### src/rtl/prog_ctr_stack.sv
// Instruction-fetch program counter with run/halt control, branches and a
// hardware return-address stack that flags overflow/underflow.
module prog_ctr_stack #(
  parameter int PC_W        = 10,
  parameter int STACK_DEPTH = 4,
  localparam int SP_W       = $clog2(STACK_DEPTH) + 1
) (
  input  logic            Clk,
  input  logic            Reset,
  input  logic            Start,
  input  logic [PC_W-1:0] StartAddr,
  input  logic            Stall,
  input  logic            Branch,
  input  logic            Jump,
  input  logic            Call,
  input  logic            Ret,
  input  logic            Halt,
  input  logic [PC_W-1:0] Target,
  output logic [PC_W-1:0] ProgCtr,
  output logic            Running,
  output logic            Done,
  output logic            StackErr,
  output logic [SP_W-1:0] StackCnt
);

  localparam int IDX_W = SP_W - 1;

  typedef enum logic [1:0] {
    IDLE = 2'd0,
    RUN  = 2'd1,
    HALT = 2'd2
  } state_t;

  state_t          state_r, stateNext_s;
  logic [PC_W-1:0] pc_r, pcNext_s, pcInc_s;
  logic [SP_W-1:0] cnt_r, cntNext_s;
  logic            err_r, errNext_s;
  logic            running_r, done_r;
  logic            push_s;
  logic [PC_W-1:0] stack_r [STACK_DEPTH];
  logic [IDX_W-1:0] wrIdx_s, rdIdx_s;
  logic            stackEmpty_s, stackFull_s;

  // Occupancy low bits address the next free slot; top of stack sits one below.
  assign wrIdx_s      = cnt_r[IDX_W-1:0];
  assign rdIdx_s      = wrIdx_s - IDX_W'(1);
  assign stackEmpty_s = (cnt_r == SP_W'(0));
  assign stackFull_s  = (cnt_r == SP_W'(STACK_DEPTH));
  assign pcInc_s      = pc_r + PC_W'(1);

  // Next-state, next-PC and stack bookkeeping.
  always_comb begin
    stateNext_s = state_r;
    pcNext_s    = pc_r;
    cntNext_s   = cnt_r;
    errNext_s   = err_r;
    push_s      = 1'b0;
    case (state_r)
      IDLE, HALT: begin
        if (Start) begin
          pcNext_s    = StartAddr;
          cntNext_s   = SP_W'(0);
          errNext_s   = 1'b0;
          stateNext_s = RUN;
        end else begin
          stateNext_s = state_r;
        end
      end
      RUN: begin
        if (Stall) begin
          stateNext_s = RUN;
        end else if (Halt) begin
          stateNext_s = HALT;
        end else if (Ret) begin
          if (!stackEmpty_s) begin
            pcNext_s  = stack_r[rdIdx_s];
            cntNext_s = cnt_r - SP_W'(1);
          end else begin
            errNext_s = 1'b1;
            pcNext_s  = pcInc_s;
          end
        end else if (Call) begin
          if (!stackFull_s) begin
            push_s    = 1'b1;
            pcNext_s  = Target;
            cntNext_s = cnt_r + SP_W'(1);
          end else begin
            errNext_s = 1'b1;
            pcNext_s  = pcInc_s;
          end
        end else if (Jump) begin
          pcNext_s = Target;
        end else if (Branch) begin
          // Unsigned add at PC_W bits is the two's-complement relative branch with wrap.
          pcNext_s = pc_r + Target;
        end else begin
          pcNext_s = pcInc_s;
        end
      end
      default: begin
        stateNext_s = IDLE;
      end
    endcase
  end

  // Control state and registered status outputs.
  always_ff @(posedge Clk or negedge Reset) begin
    if (!Reset) begin
      state_r   <= IDLE;
      pc_r      <= PC_W'(0);
      cnt_r     <= SP_W'(0);
      err_r     <= 1'b0;
      running_r <= 1'b0;
      done_r    <= 1'b0;
    end else begin
      state_r   <= stateNext_s;
      pc_r      <= pcNext_s;
      cnt_r     <= cntNext_s;
      err_r     <= errNext_s;
      running_r <= (stateNext_s == RUN);
      done_r    <= (stateNext_s == HALT);
    end
  end

  // Return-address storage; contents are meaningless beyond the occupancy count.
  always_ff @(posedge Clk) begin
    if (push_s) begin
      stack_r[wrIdx_s] <= pcInc_s;
    end
  end

  assign ProgCtr  = pc_r;
  assign Running  = running_r;
  assign Done     = done_r;
  assign StackErr = err_r;
  assign StackCnt = cnt_r;

endmodule

### config.mk
export PLATFORM = ihp-sg13g2
export DESIGN_NAME = prog_ctr_stack
export DESIGN_NICKNAME = d
export VERILOG_FILES = /design/src/rtl/prog_ctr_stack.sv
export SDC_FILE = /design/constraint.sdc
export NUM_CORES = 1
export LEC_CHECK = 0
export ABC_AREA = 1
export BUFFER_PORTS_ARGS = -buffer_cell sg13g2_buf_1
export CORE_MARGIN = 24
export CORE_UTILIZATION = 60
export CTS_BUF_LIST = sg13g2_buf_8
export DETAILED_ROUTE_END_ITERATION = 8
export GPL_TIMING_DRIVEN = 0
export HOLD_SLACK_MARGIN = 0.08
export PLACE_DENSITY = 0.91
export SETUP_SLACK_MARGIN = 0.3
export SKIP_CTS_REPAIR_TIMING = 1
export SYNTH_ARGS = -nofsm -noshare
export SYNTH_HDL_FRONTEND = slang
export SYNTH_SLANG_ARGS = --single-unit
### constraint.sdc
create_clock -name Clk -period 3.1 [get_ports Clk]
set_clock_uncertainty 0.15 [all_clocks]
set_input_delay 0.62 -clock Clk [delete_from_list [all_inputs] [get_ports Clk]]
set_output_delay 0.62 -clock Clk [all_outputs]
set_load 0.01 [all_outputs]
Word level (Yosys, flattened, before mapping) --
Memory sizes are Yosys's and may differ from the RTL's. Cells that the tools add are included.
Operators by class: $add $sub $neg 5, equal/unequal tests 13, reduce and logical (&&, ||, !) cells 7, muxes and demuxes 38
Operators with widths (number):
- 10-bit two-way mux | 9
- 3-bit two-way mux | 7
- 10-bit case mux with 2 select lines | 1
- 1-bit two-way mux | 15
- 3-bit inequality test, second input constant | 5
- 7-bit AND reduction | 2
- 10-bit by 1-bit adder with 10-bit output, second input constant | 1
- 10-bit adder | 1
- 2-bit two-way mux | 3
- 2-bit inequality test, second input constant | 3
- 3-bit case mux with 2 select lines | 1
- 2-bit by 1-bit equality test with 1-bit output, second input constant | 2
- 2-bit equality test, second input constant | 2
- 2-bit case mux with 2 select lines | 1
- 4-bit AND reduction | 1
- 3-bit by 1-bit adder with 3-bit output, second input constant | 1
- 3-bit equality test, second input constant | 1
- 3-bit logical NOT | 1
- 3-bit by 1-bit subtractor with 3-bit output, second input constant | 1
- 2-bit logical NOT | 1
- 1-bit case mux with 2 select lines | 1
- 2-bit nonzero test | 1
- 2-bit OR reduction | 1
- 2-bit by 1-bit subtractor with 2-bit output, second input constant | 1
Word-level totals: output and inout bits 16, logic and storage cells 70, RAM bits 40, input bits 29, register bits after elaboration 18, memories 1
Memories:
- stack_r | words 4, width 10, rd ports 1, clocked after Yosys merged registers in 0, wr ports 1, RTL line 40 | logic [PC_W-1:0] stack_r [STACK_DEPTH];

Longest topological paths before layout --
Gate-level depths: netlist of run 1.
depth after elaboration 9, gate-level depth with buffers 16, gate-level depth less buffers 15

Worst setup path after synthesis of run 1 --
OpenSTA, ideal clock, no wires.
kind input to register, start point input Ret, end point memory stack_r[2][6], buffers on the path 3, setup slack 1.270 ns, stages on the path 12, arrival time 1.557 ns, setup time 0.123 ns, data required time 2.827 ns, cells stage by stage buf_4 -> nor2_1 -> inv_1 -> nor2_2 -> inv_1 -> nor2_1 -> inv_1 -> nor2b_1 -> buf_2 -> buf_2 -> nor2_1 -> a21oi_1
On the way: word-level cells in the longest chain between the ends 6
RTL lines:
- start, declared | RTL line 16 | input logic Ret,
- 1-bit two-way mux | RTL line 74 | end else if (Ret) begin
- 1-bit two-way mux | RTL line 72 | end else if (Halt) begin
- 1-bit two-way mux | RTL line 70 | if (Stall) begin
- 1-bit two-way mux | RTL line 58 | case (state_r)
- 1-bit two-way mux | RTL line 127 | if (push_s) begin
- 1-bit two-way mux (not written as such) | RTL line 128 | stack_r[wrIdx_s] <= pcInc_s;
- end, declared | RTL line 40
No other way between the ends.

Worst setup path after layout of run 1 --
start point input Call, end point memory stack_r[2][8]
On the way: word-level cells in the longest chain between the ends 7
RTL lines:
- start, declared | RTL line 15 | input logic Call,
- 1-bit two-way mux | RTL line 82 | end else if (Call) begin
- 1-bit two-way mux | RTL line 74
- 1-bit two-way mux | RTL line 72
- 1-bit two-way mux | RTL line 70
- 1-bit two-way mux | RTL line 58
- 1-bit two-way mux | RTL line 127
- 1-bit two-way mux (not written as such) | RTL line 128
No other way between the ends.

==> run metrics, run 1 <==
commonest non-fill, non-tap cell in the layout buf_1; IO Pins 45; Die W roughly 150 µm; RSZ-0062 raised after global routing false; final worst-path cycle share 0.707; status complete, no violations; non-filler cells, final around 550; clock network latency to the later pin of the worst-skew pair 0.18 ns; Final Max Tran Viols 0; Mapped Cells ~450; I/O Buffers 42; min Tclk post-route 2.19 ns; placed cell areas 0.00703 mm²; root buffer cell buf_8; global-route wire length before repair 21600 µm; gr ovfl total 0; Worst Tran Pin Value 0.355 ns; Worst Hold Path EP stack_r[1][0]; DRT iter0 DRCs 361; fmax 456 MHz; startpoint types input pin; Num CTS Buffers 9; max-fanout violation count 0; Reg2Reg Capture Point ProgCtr[8]; Worst slew margin 0.858; Clock Tree Buf Depth 2; TNS Setup 0 ns; overall power 2.91 mW; R2R Setup Slk roughly 0.95 ns; most frequent cells in the layout buf_1, dfrbpq_1, nand2_1; top_reg_cell synth dfrbpq_1; DIE AREA 0.0227 mm²; Metal4 wire len 769 µm; Worst EP required 2.99 ns; WL Metal2 6820 µm; share of cells above drive strength 1 0.0688; Via-to-Cell Ratio 6.23; CTS tree built; RR Startpoint ProgCtr[0]; Worst Setup End Kind flop; CP max stage delay 0.20 ns; DR pass1 iterations 4; GP Congestion 0.544; DRC viols 0; DP Cell Count 543; sequential area share after synthesis 0.433; Sink Count 56; CP top delay family buffers and inverters; WP buf/inv 8; row count 26; DR WL Metal3 6080 µm; yosys warns 1; initial antenna violation count 0; Layout Nets between 500 and 600; Antenna Nets Post-Route 0; largest net degree at the start of global routing 9; Reg2Reg Depth 15; core area 0.0100 mm²; # setup viols final 0; Worst Hold Class flop to flop; Layout area overhead 14.5%; synthesized cell area 0.00633 mm²; Netlist cell types 32; leakage 214 nW; Mapped Avg Cell Area roughly 14 µm²; die height between 150 and 200 µm; Vias 3441; # Taps 0; Worst-path clk slew 0.03 ns; Routed wire per std cell 24.8 µm; Crit path top cell by count inv_1; Max Cap Viol 0; Total Routing Usage GR 0.0855; final instance area 0.00725 mm²; Yosys reg bits 56; H-tree depth 3; PD cells 401 mW/mm²; slowest CP cell nor2_2; WHS Path Cells 2; ordered cell list for the critical path buf_1 -> inv_1 -> nor2_1 -> inv_1 -> nor2_2 -> inv_1 -> nor2_1 -> inv_1 -> nor2b_1 -> buf_2 -> buf_2 -> buf_1 -> nor2_1 -> a21oi_1; critical path data arrival time 2.08 ns; endpoints failing hold 0; Min Hold Slack roughly 0.15 ns; hpwl dp 11200 µm; # diodes 0; Worst VDD drop 5.85 mV; worst hold start stack_r[1][0]; total wire length 13700 µm; worst-path fanout max 8; Setup CP Type input pin to flop; vias in the first global route around 3300; initial core utilization 0.630
## kinds of logic after synthesis
kind of cell | after synthesis | share of synthesized area
buf+inv | 68 | 0.0760
simple gates | 175 | 0.231
flops | 56 | 0.433
xor+xnor | 14 | 0.0321
mux | 16 | 0.0459
compound gates | 116 | 0.181
other cells | 1 | 0.00115
## cell usage after synthesis, types with 3 or more instances
cell type / count / share of area
dfrbpq_1: 56 / 0.43
nand2_1: 53 / 0.061
inv_1: 50 / 0.043
nor2_1: 49 / 0.056
a21oi_1: 42 / 0.060
o21ai_1: 41 / 0.059
nand3_1: 26 / 0.037
a22oi_1: 23 / 0.039
mux2_1: 16 / 0.046
xnor2_1: 10 / 0.023
nand2b_1: 9 / 0.013
a221oi_1: 8 / 0.018
nor2_2: 8 / 0.014
buf_1: 7 / 0.0080
nand2_2: 7 / 0.012
nor2b_1: 7 / 0.010
buf_2: 5 / 0.0072
nor3_1: 5 / 0.0072
xor2_1: 4 / 0.0092
nand4_1: 3 / 0.0052
## registers in the layout, summed over array words and instances, names as in the netlist
| signal | cells |
|---|---|
| StackErr | 1 |
| ProgCtr | 10 |
| StackCnt | 3 |
| stack_r | 40 |
| Done | 1 |
| state_r | 1 |
## area by class of cell
cell class	count	area (µm²)
sequential	56	2740
multi-input combinational	321	3100
timing repair buffer	58	421
tie	40	290
buffer	16	194
fill	478	2800
clock buffer	9	212
inverter	52	287
## routing by layer
metal / share of wire / global-route usage / vias up
Metal3: 0.44 / 0.136 / 172
Metal4: 0.056 / 0.00226 / 2
Metal5: 0.0012 / 0 / -
Metal2: 0.50 / 0.212 / 1544
Metal1: - / - / 1723
## worst max path at each step
stage | end | depth (start not counted) | start
2_1_floorplan | stack_r[2][6] | 12 | Ret
3_3_place_gp | stack_r[0][8] | 12 | Call
3_5_place_dp | stack_r[2][8] | 14 | Call
4_1_cts | stack_r[2][8] | 14 | Call
5_1_grt | stack_r[2][6] | 14 | Call
6_report | stack_r[2][8] | 14 | Call
## power by group
part,internal (mW),total (mW),switching [mW]
Combinational,0.387,1.03,0.647
Clock,0.214,0.381,0.167
Sequential,1.36,1.49,0.133
## through the flow
stage | setup WS [ns] | util
final | 0.909 | 0.721
after CTS | 0.939 | 0.721
after detailed placement | 0.786 | 0.700
after global routing | 0.695 | 0.721
after floorplan | 1.27 | -
after global placement | 0.953 | 0.689
## worst min-delay path, cell delays in order, from the launching register on
cell	delay, ns
dfrbpq_1	0.18
nand2_1	0.04
o21ai_1	0.05
Note: power is estimated with default switching activity, not from simulation.
==> run 2: changes to the inputs <==
--- a/config.mk
+++ b/config.mk
@@ -8,12 +8,12 @@
 export ABC_AREA = 1
 export BUFFER_PORTS_ARGS = -buffer_cell sg13g2_buf_1
 export CORE_MARGIN = 24
-export CORE_UTILIZATION = 60
+export CORE_UTILIZATION = 54
 export CTS_BUF_LIST = sg13g2_buf_8
 export DETAILED_ROUTE_END_ITERATION = 8
 export GPL_TIMING_DRIVEN = 0
 export HOLD_SLACK_MARGIN = 0.08
-export PLACE_DENSITY = 0.91
+export PLACE_DENSITY = 0.86
 export SETUP_SLACK_MARGIN = 0.3
 export SKIP_CTS_REPAIR_TIMING = 1
 export SYNTH_ARGS = -nofsm -noshare
==> constraint.sdc (replaced) <==
create_clock -name Clk -period 1.79 [get_ports Clk]
set_clock_uncertainty 0.15 [all_clocks]
set_input_delay 0.358 -clock Clk [delete_from_list [all_inputs] [get_ports Clk]]
set_output_delay 0.358 -clock Clk [all_outputs]
set_load 0.01 [all_outputs]
==> run 2 against run 1 <==
Combinational power is 100% higher. Critical path depth unchanged. Non-clock buffer count grew 44. Sequential power grew 74%. Hold slack barely moved. Critical path type is now flop to flop. Critical endpoint is now ProgCtr[6]. Largest cell class unchanged. Largest power group unchanged. Highest routed layer unchanged.
==> run metrics, run 2 (synthesized netlist as in run 1, its figures left out) <==
critical path data arrival time 1.71 ns; Worst VDD drop around 7.8 mV; Post-Place Worst Slack -0.272 ns; commonest non-fill, non-tap cell in the layout buf_1; Worst-path clk slew 0.03 ns; initial core utilization 0.574; core area 0.0110 mm²; PD cells 683 mW/mm²; share of cells above drive strength 1 0.156; non-filler cells, final around 600; min Tclk post-route approximately 1.8 ns; root buffer cell buf_8; H-tree depth 3; row count 27; RSZ-0062 raised after global routing true; ordered cell list for the critical path buf_16 -> buf_16 -> nand2_2 -> o21ai_1 -> nand2_1 -> nand3_1 -> nand3_1 -> nand2b_1 -> nand3_1 -> buf_1 -> nor2b_2 -> o21ai_1 -> a21oi_1 -> a21o_1; R2R Setup Slk 0.001 ns; CTS tree built; clock network latency to the later pin of the worst-skew pair 0.18 ns; Crit path top cell by count nand3_1; most frequent cells in the layout buf_1, dfrbpq_1, nand2_1; DIE AREA 0.0244 mm²; # setup viols final 0; fill count 528; # Taps 0; DRT iter0 DRCs 396; Worst Hold Path EP StackErr; slowest CP cell dfrbpq_2; Setup CP Type flop to flop; worst hold start StackErr; I/O Buffers 42; Antenna Nets Post-Route 0; die height 156 µm; Sink Count 56; startpoint types flop; CP top delay family simple AND/OR/NAND/NOR gates; GP Congestion around 0.55; CP max stage delay 0.21 ns; fmax 559 MHz; Die W between 150 and 200 µm; hpwl dp 11300 µm; Vias 3716; DR pass1 iterations 5; Worst Hold Class flop to flop; Worst Setup End Kind flop; PnR worst setup slack roughly 0.0013 ns; total area of sequential cells around 0.0027 mm²; largest net degree at the start of global routing 9; max-fanout violation count 0; global-route wire length before repair 22200 µm; Final Max Tran Viols 0; worst-path fanout max 5; Min Hold Slack 0.151 ns; DRC viols 0; Num CTS Buffers 9; Via-to-Cell Ratio 6.16; vias in the first global route 3460; placed cell areas 0.00709 mm²; DP Cell Count 543; total wire length 15200 µm; IO Pins 45; Biggest register stack_r; Reg2Reg Depth 14; Total Routing Usage GR 0.0808; final instance area ~0.008 mm²; endpoints failing hold 0; Worst EP required around 1.7 ns; WP buf/inv 3; Clock Tree Buf Depth 2; final worst-path cycle share 0.999; Worst slew margin 0.885; RR Startpoint ProgCtr[0]; initial antenna violation count 0; Layout Nets between 600 and 700; Layout area overhead 24.9%; WHS Path Cells 2; Reg2Reg Capture Point ProgCtr[6]; max reg flops 40; # diodes 0; leakage around 240 nW; Worst Tran Pin Value just under 0.3 ns; status complete, no violations; Routed wire per std cell 25.3 µm; gr ovfl total 0; Max Cap Viol 0; multi-input logic area about 0.0032 mm²
-- run 2: per-layer routing --
layer   track usage  vias up  wire length, µm
Metal3        0.133      235             6590
Metal4      0.00527       14             1130
Metal5      0.00207        -              135
Metal1            -     1826                -
Metal2        0.189     1641             7390
-- run 2: per-stage QoR --
step           setup TNS (ns)  total power, mW  utilization
6_report                    0             5.40        0.717
4_1_cts                 -1.35             5.06        0.666
2_1_floorplan               0             3.77            -
5_1_grt                -0.255             5.67        0.717
3_3_place_gp          -0.0212             4.22        0.632
3_5_place_dp            -3.35             4.35        0.643
-- run 2: worst min-delay path, stage by stage, from the launching register on --
cell and delay, ns:
dfrbpq_1 0.19, a21oi_1 0.05, nor2b_1 0.03
-- run 2: how the worst max path moves through the flow --
stage / startpoint / depth (start not counted) / endpoint
floorplan: ProgCtr[0] / 14 / ProgCtr[8]
global route: ProgCtr[0] / 17 / ProgCtr[8]
finish: ProgCtr[0] / 14 / ProgCtr[6]
CTS: ProgCtr[0] / 15 / ProgCtr[8]
detailed placement: ProgCtr[0] / 15 / ProgCtr[8]
global placement: Target[0] / 16 / ProgCtr[8]
-- run 2: area by class of cell --
| class | instances | share of cell area |
|---|---|---|
| tie cells | 40 | 0.0367 |
| plain buffers | 16 | 0.0307 |
| clock inverters | 7 | 0.00482 |
| multi-input cells | 321 | 0.408 |
| repair buffers | 102 | 0.106 |
| flip-flops and latches | 56 | 0.348 |
| inverters | 52 | 0.0392 |
| clock buffers | 9 | 0.0268 |
-- run 2: where the power goes --
part	internal [mW]	switching, mW
combinational	0.851	1.25
sequential	2.36	0.233
clock	0.383	0.323
==> run 3: changes to the inputs <==
--- a/config.mk
+++ b/config.mk
@@ -7,6 +7,7 @@
 export LEC_CHECK = 0
 export ABC_AREA = 1
 export BUFFER_PORTS_ARGS = -buffer_cell sg13g2_buf_1
+export CORE_ASPECT_RATIO = 1.4
 export CORE_MARGIN = 24
 export CORE_UTILIZATION = 54
 export CTS_BUF_LIST = sg13g2_buf_8
==> run 3 against run 2 <==
Register-to-register slack improved by 0.02 ns. Design area fell by 1.1%. Critical path depth rose by 1. Utilization fell by 3.0 points. Fmax rose by 1.2%. Clock-buffer cell count did not move. Hold slack got worse by 0.0082 ns. Sequential share of layout area rose by 0.34 points. Largest cell class unchanged.
==> run metrics, run 3 (synthesized netlist as in run 1, its figures left out) <==
H-tree depth 3; endpoints failing hold 0; # diodes 0; most frequent cells in the layout buf_1, dfrbpq_1, nand2_1; hpwl dp 11400 µm; min Tclk post-route 1.77 ns; Worst slew margin 0.888; vias in the first global route roughly 3300; DRC viols 0; Num CTS Buffers 9; placed cell areas 0.00709 mm²; Die W 140 µm; root buffer cell buf_8; Clock Tree Buf Depth 2; CP top delay family simple AND/OR/NAND/NOR gates; PD cells about 690 mW/mm²; initial antenna violation count 0; WP buf/inv 2; largest net degree at the start of global routing 9; Max Cap Viol 0; fmax between 500 and 600 MHz; Worst VDD drop 4.87 mV; Worst EP required 1.71 ns; DR pass1 iterations 5; DIE AREA 0.0246 mm²; die height roughly 180 µm; Biggest register stack_r; critical path data arrival time roughly 1.7 ns; Metal4 wire len 1590 µm; Worst-path clk slew about 0.040 ns; Vias roughly 3700; worst hold start stack_r[1][0]; Layout area overhead 23.5%; Final Max Tran Viols 0; Crit path top cell by count nand2_2; final instance area 0.00782 mm²; WHS Path Cells 2; max-fanout violation count 0; total wire length 15000 µm; Antenna Nets Post-Route 0; Reg2Reg Depth 15; slowest CP cell dfrbpq_2; # setup viols final 0; final worst-path cycle share 0.988; worst-path fanout max 4; Sink Count 56; DR WL Metal3 5670 µm; gr ovfl total 0; Min Hold Slack 0.143 ns; Routed wire per std cell roughly 25 µm; row count 33; Layout Nets between 600 and 700; IO Pins 45; status complete, no violations; CP max stage delay 0.21 ns; leakage 267 nW; non-filler cells, final just under 600; ordered cell list for the critical path buf_16 -> buf_16 -> nand2_2 -> nor2_2 -> nand2_2 -> nor2_2 -> and2_2 -> nand2_2 -> nor2_2 -> xnor2_1 -> o21ai_1 -> a221oi_1 -> nand2_2 -> nand2b_2 -> nand2_2; R2R Setup Slk about 0.022 ns; GP Congestion 0.515; CTS tree built; Setup CP Type flop to flop; Via-to-Cell Ratio 6.25; RSZ-0062 raised after global routing true; Stages on worst setup path 15; I/O Buffers 42; Worst Hold Path EP stack_r[1][0]; Worst Setup End Kind flop; Total Routing Usage GR 0.0798; startpoint types flop; clock network latency to the later pin of the worst-skew pair 0.18 ns; global-route wire length before repair ~22000 µm; Reg2Reg Capture Point ProgCtr[8]; RR Startpoint ProgCtr[0]; initial core utilization 0.556; max reg flops 40; Worst Tran Pin Value around 0.28 ns; commonest non-fill, non-tap cell in the layout buf_1; DRT iter0 DRCs 311; core area 0.0114 mm²; Worst Hold Class flop to flop; WL Metal2 7670 µm; # Taps 0; share of cells above drive strength 1 0.147; DP Cell Count approximately 540
## run 3: changes by cell type in the layout (fill, tap and decap cells not counted), moves of 2 or more
cell / before / now
a21oi_1: 30 / 32
a21oi_2: 12 / 10
buf_1: 92 / 80
buf_2: 13 / 15
buf_4: 6 / 3
dfrbpq_1: 53 / 55
dfrbpq_2: 3 / 1
nand2_1: 49 / 51
nand2_2: 11 / 9
## run 3: worst reg2reg max path, stage delays in order, from the launching register on
cell and delay [ns]:
dfrbpq_2 0.21, buf_16 0.08, buf_16 0.06, nand2_2 0.06
nor2_2 0.10, nand2_2 0.08, nor2_2 0.10, and2_2 0.13
nand2_2 0.07, nor2_2 0.08, xnor2_1 0.15, o21ai_1 0.10
a221oi_1 0.14, nand2_2 0.09, nand2b_2 0.04, nand2_2 0.04
## run 3: power by group
part           internal (mW)  switching [mW]
registers               2.35           0.228
clock network          0.383           0.317
logic                  0.866            1.24
## run 3: area by class of cell
| type | count | area [µm²] |
|---|---|---|
| tie | 40 | 290 |
| sequential | 56 | 2750 |
| inverter | 52 | 305 |
| clock inverter | 7 | 38.1 |
| clock buffer | 9 | 212 |
| fill | 562 | 3560 |
| buffer | 16 | 238 |
| timing repair buffer | 90 | 777 |
| multi-input combinational | 321 | 3220 |
## run 3: worst max path at each step
stage,startpoint,end,slack [ns]
floorplan,ProgCtr[0],ProgCtr[8],0.23
global placement,Target[0],ProgCtr[8],-0.01
detailed placement,ProgCtr[0],ProgCtr[8],-0.23
CTS,ProgCtr[0],ProgCtr[8],-0.23
global route,ProgCtr[0],ProgCtr[8],-0.10
finish,ProgCtr[0],ProgCtr[8],0.02
## run 3: layer usage
layer | up-vias | global-route usage | share of wire
Metal5 | - | 0 | 0.0024
Metal1 | 1798 | - | -
Metal3 | 253 | 0.107 | 0.38
Metal4 | 2 | 0.00584 | 0.11
Metal2 | 1639 | 0.221 | 0.51
## run 3: metrics by stage
stage          utilization  power [mW]  worst slack (ns)  TNS, ns
6_report             0.687        5.39            0.0219        0
5_1_grt              0.687        5.68            -0.103   -0.103
2_1_floorplan            -        3.77             0.232        0
3_5_place_dp         0.623        4.37            -0.226    -3.52
3_3_place_gp         0.613        4.23           -0.0121  -0.0121
4_1_cts              0.645        5.07            -0.228   -0.817
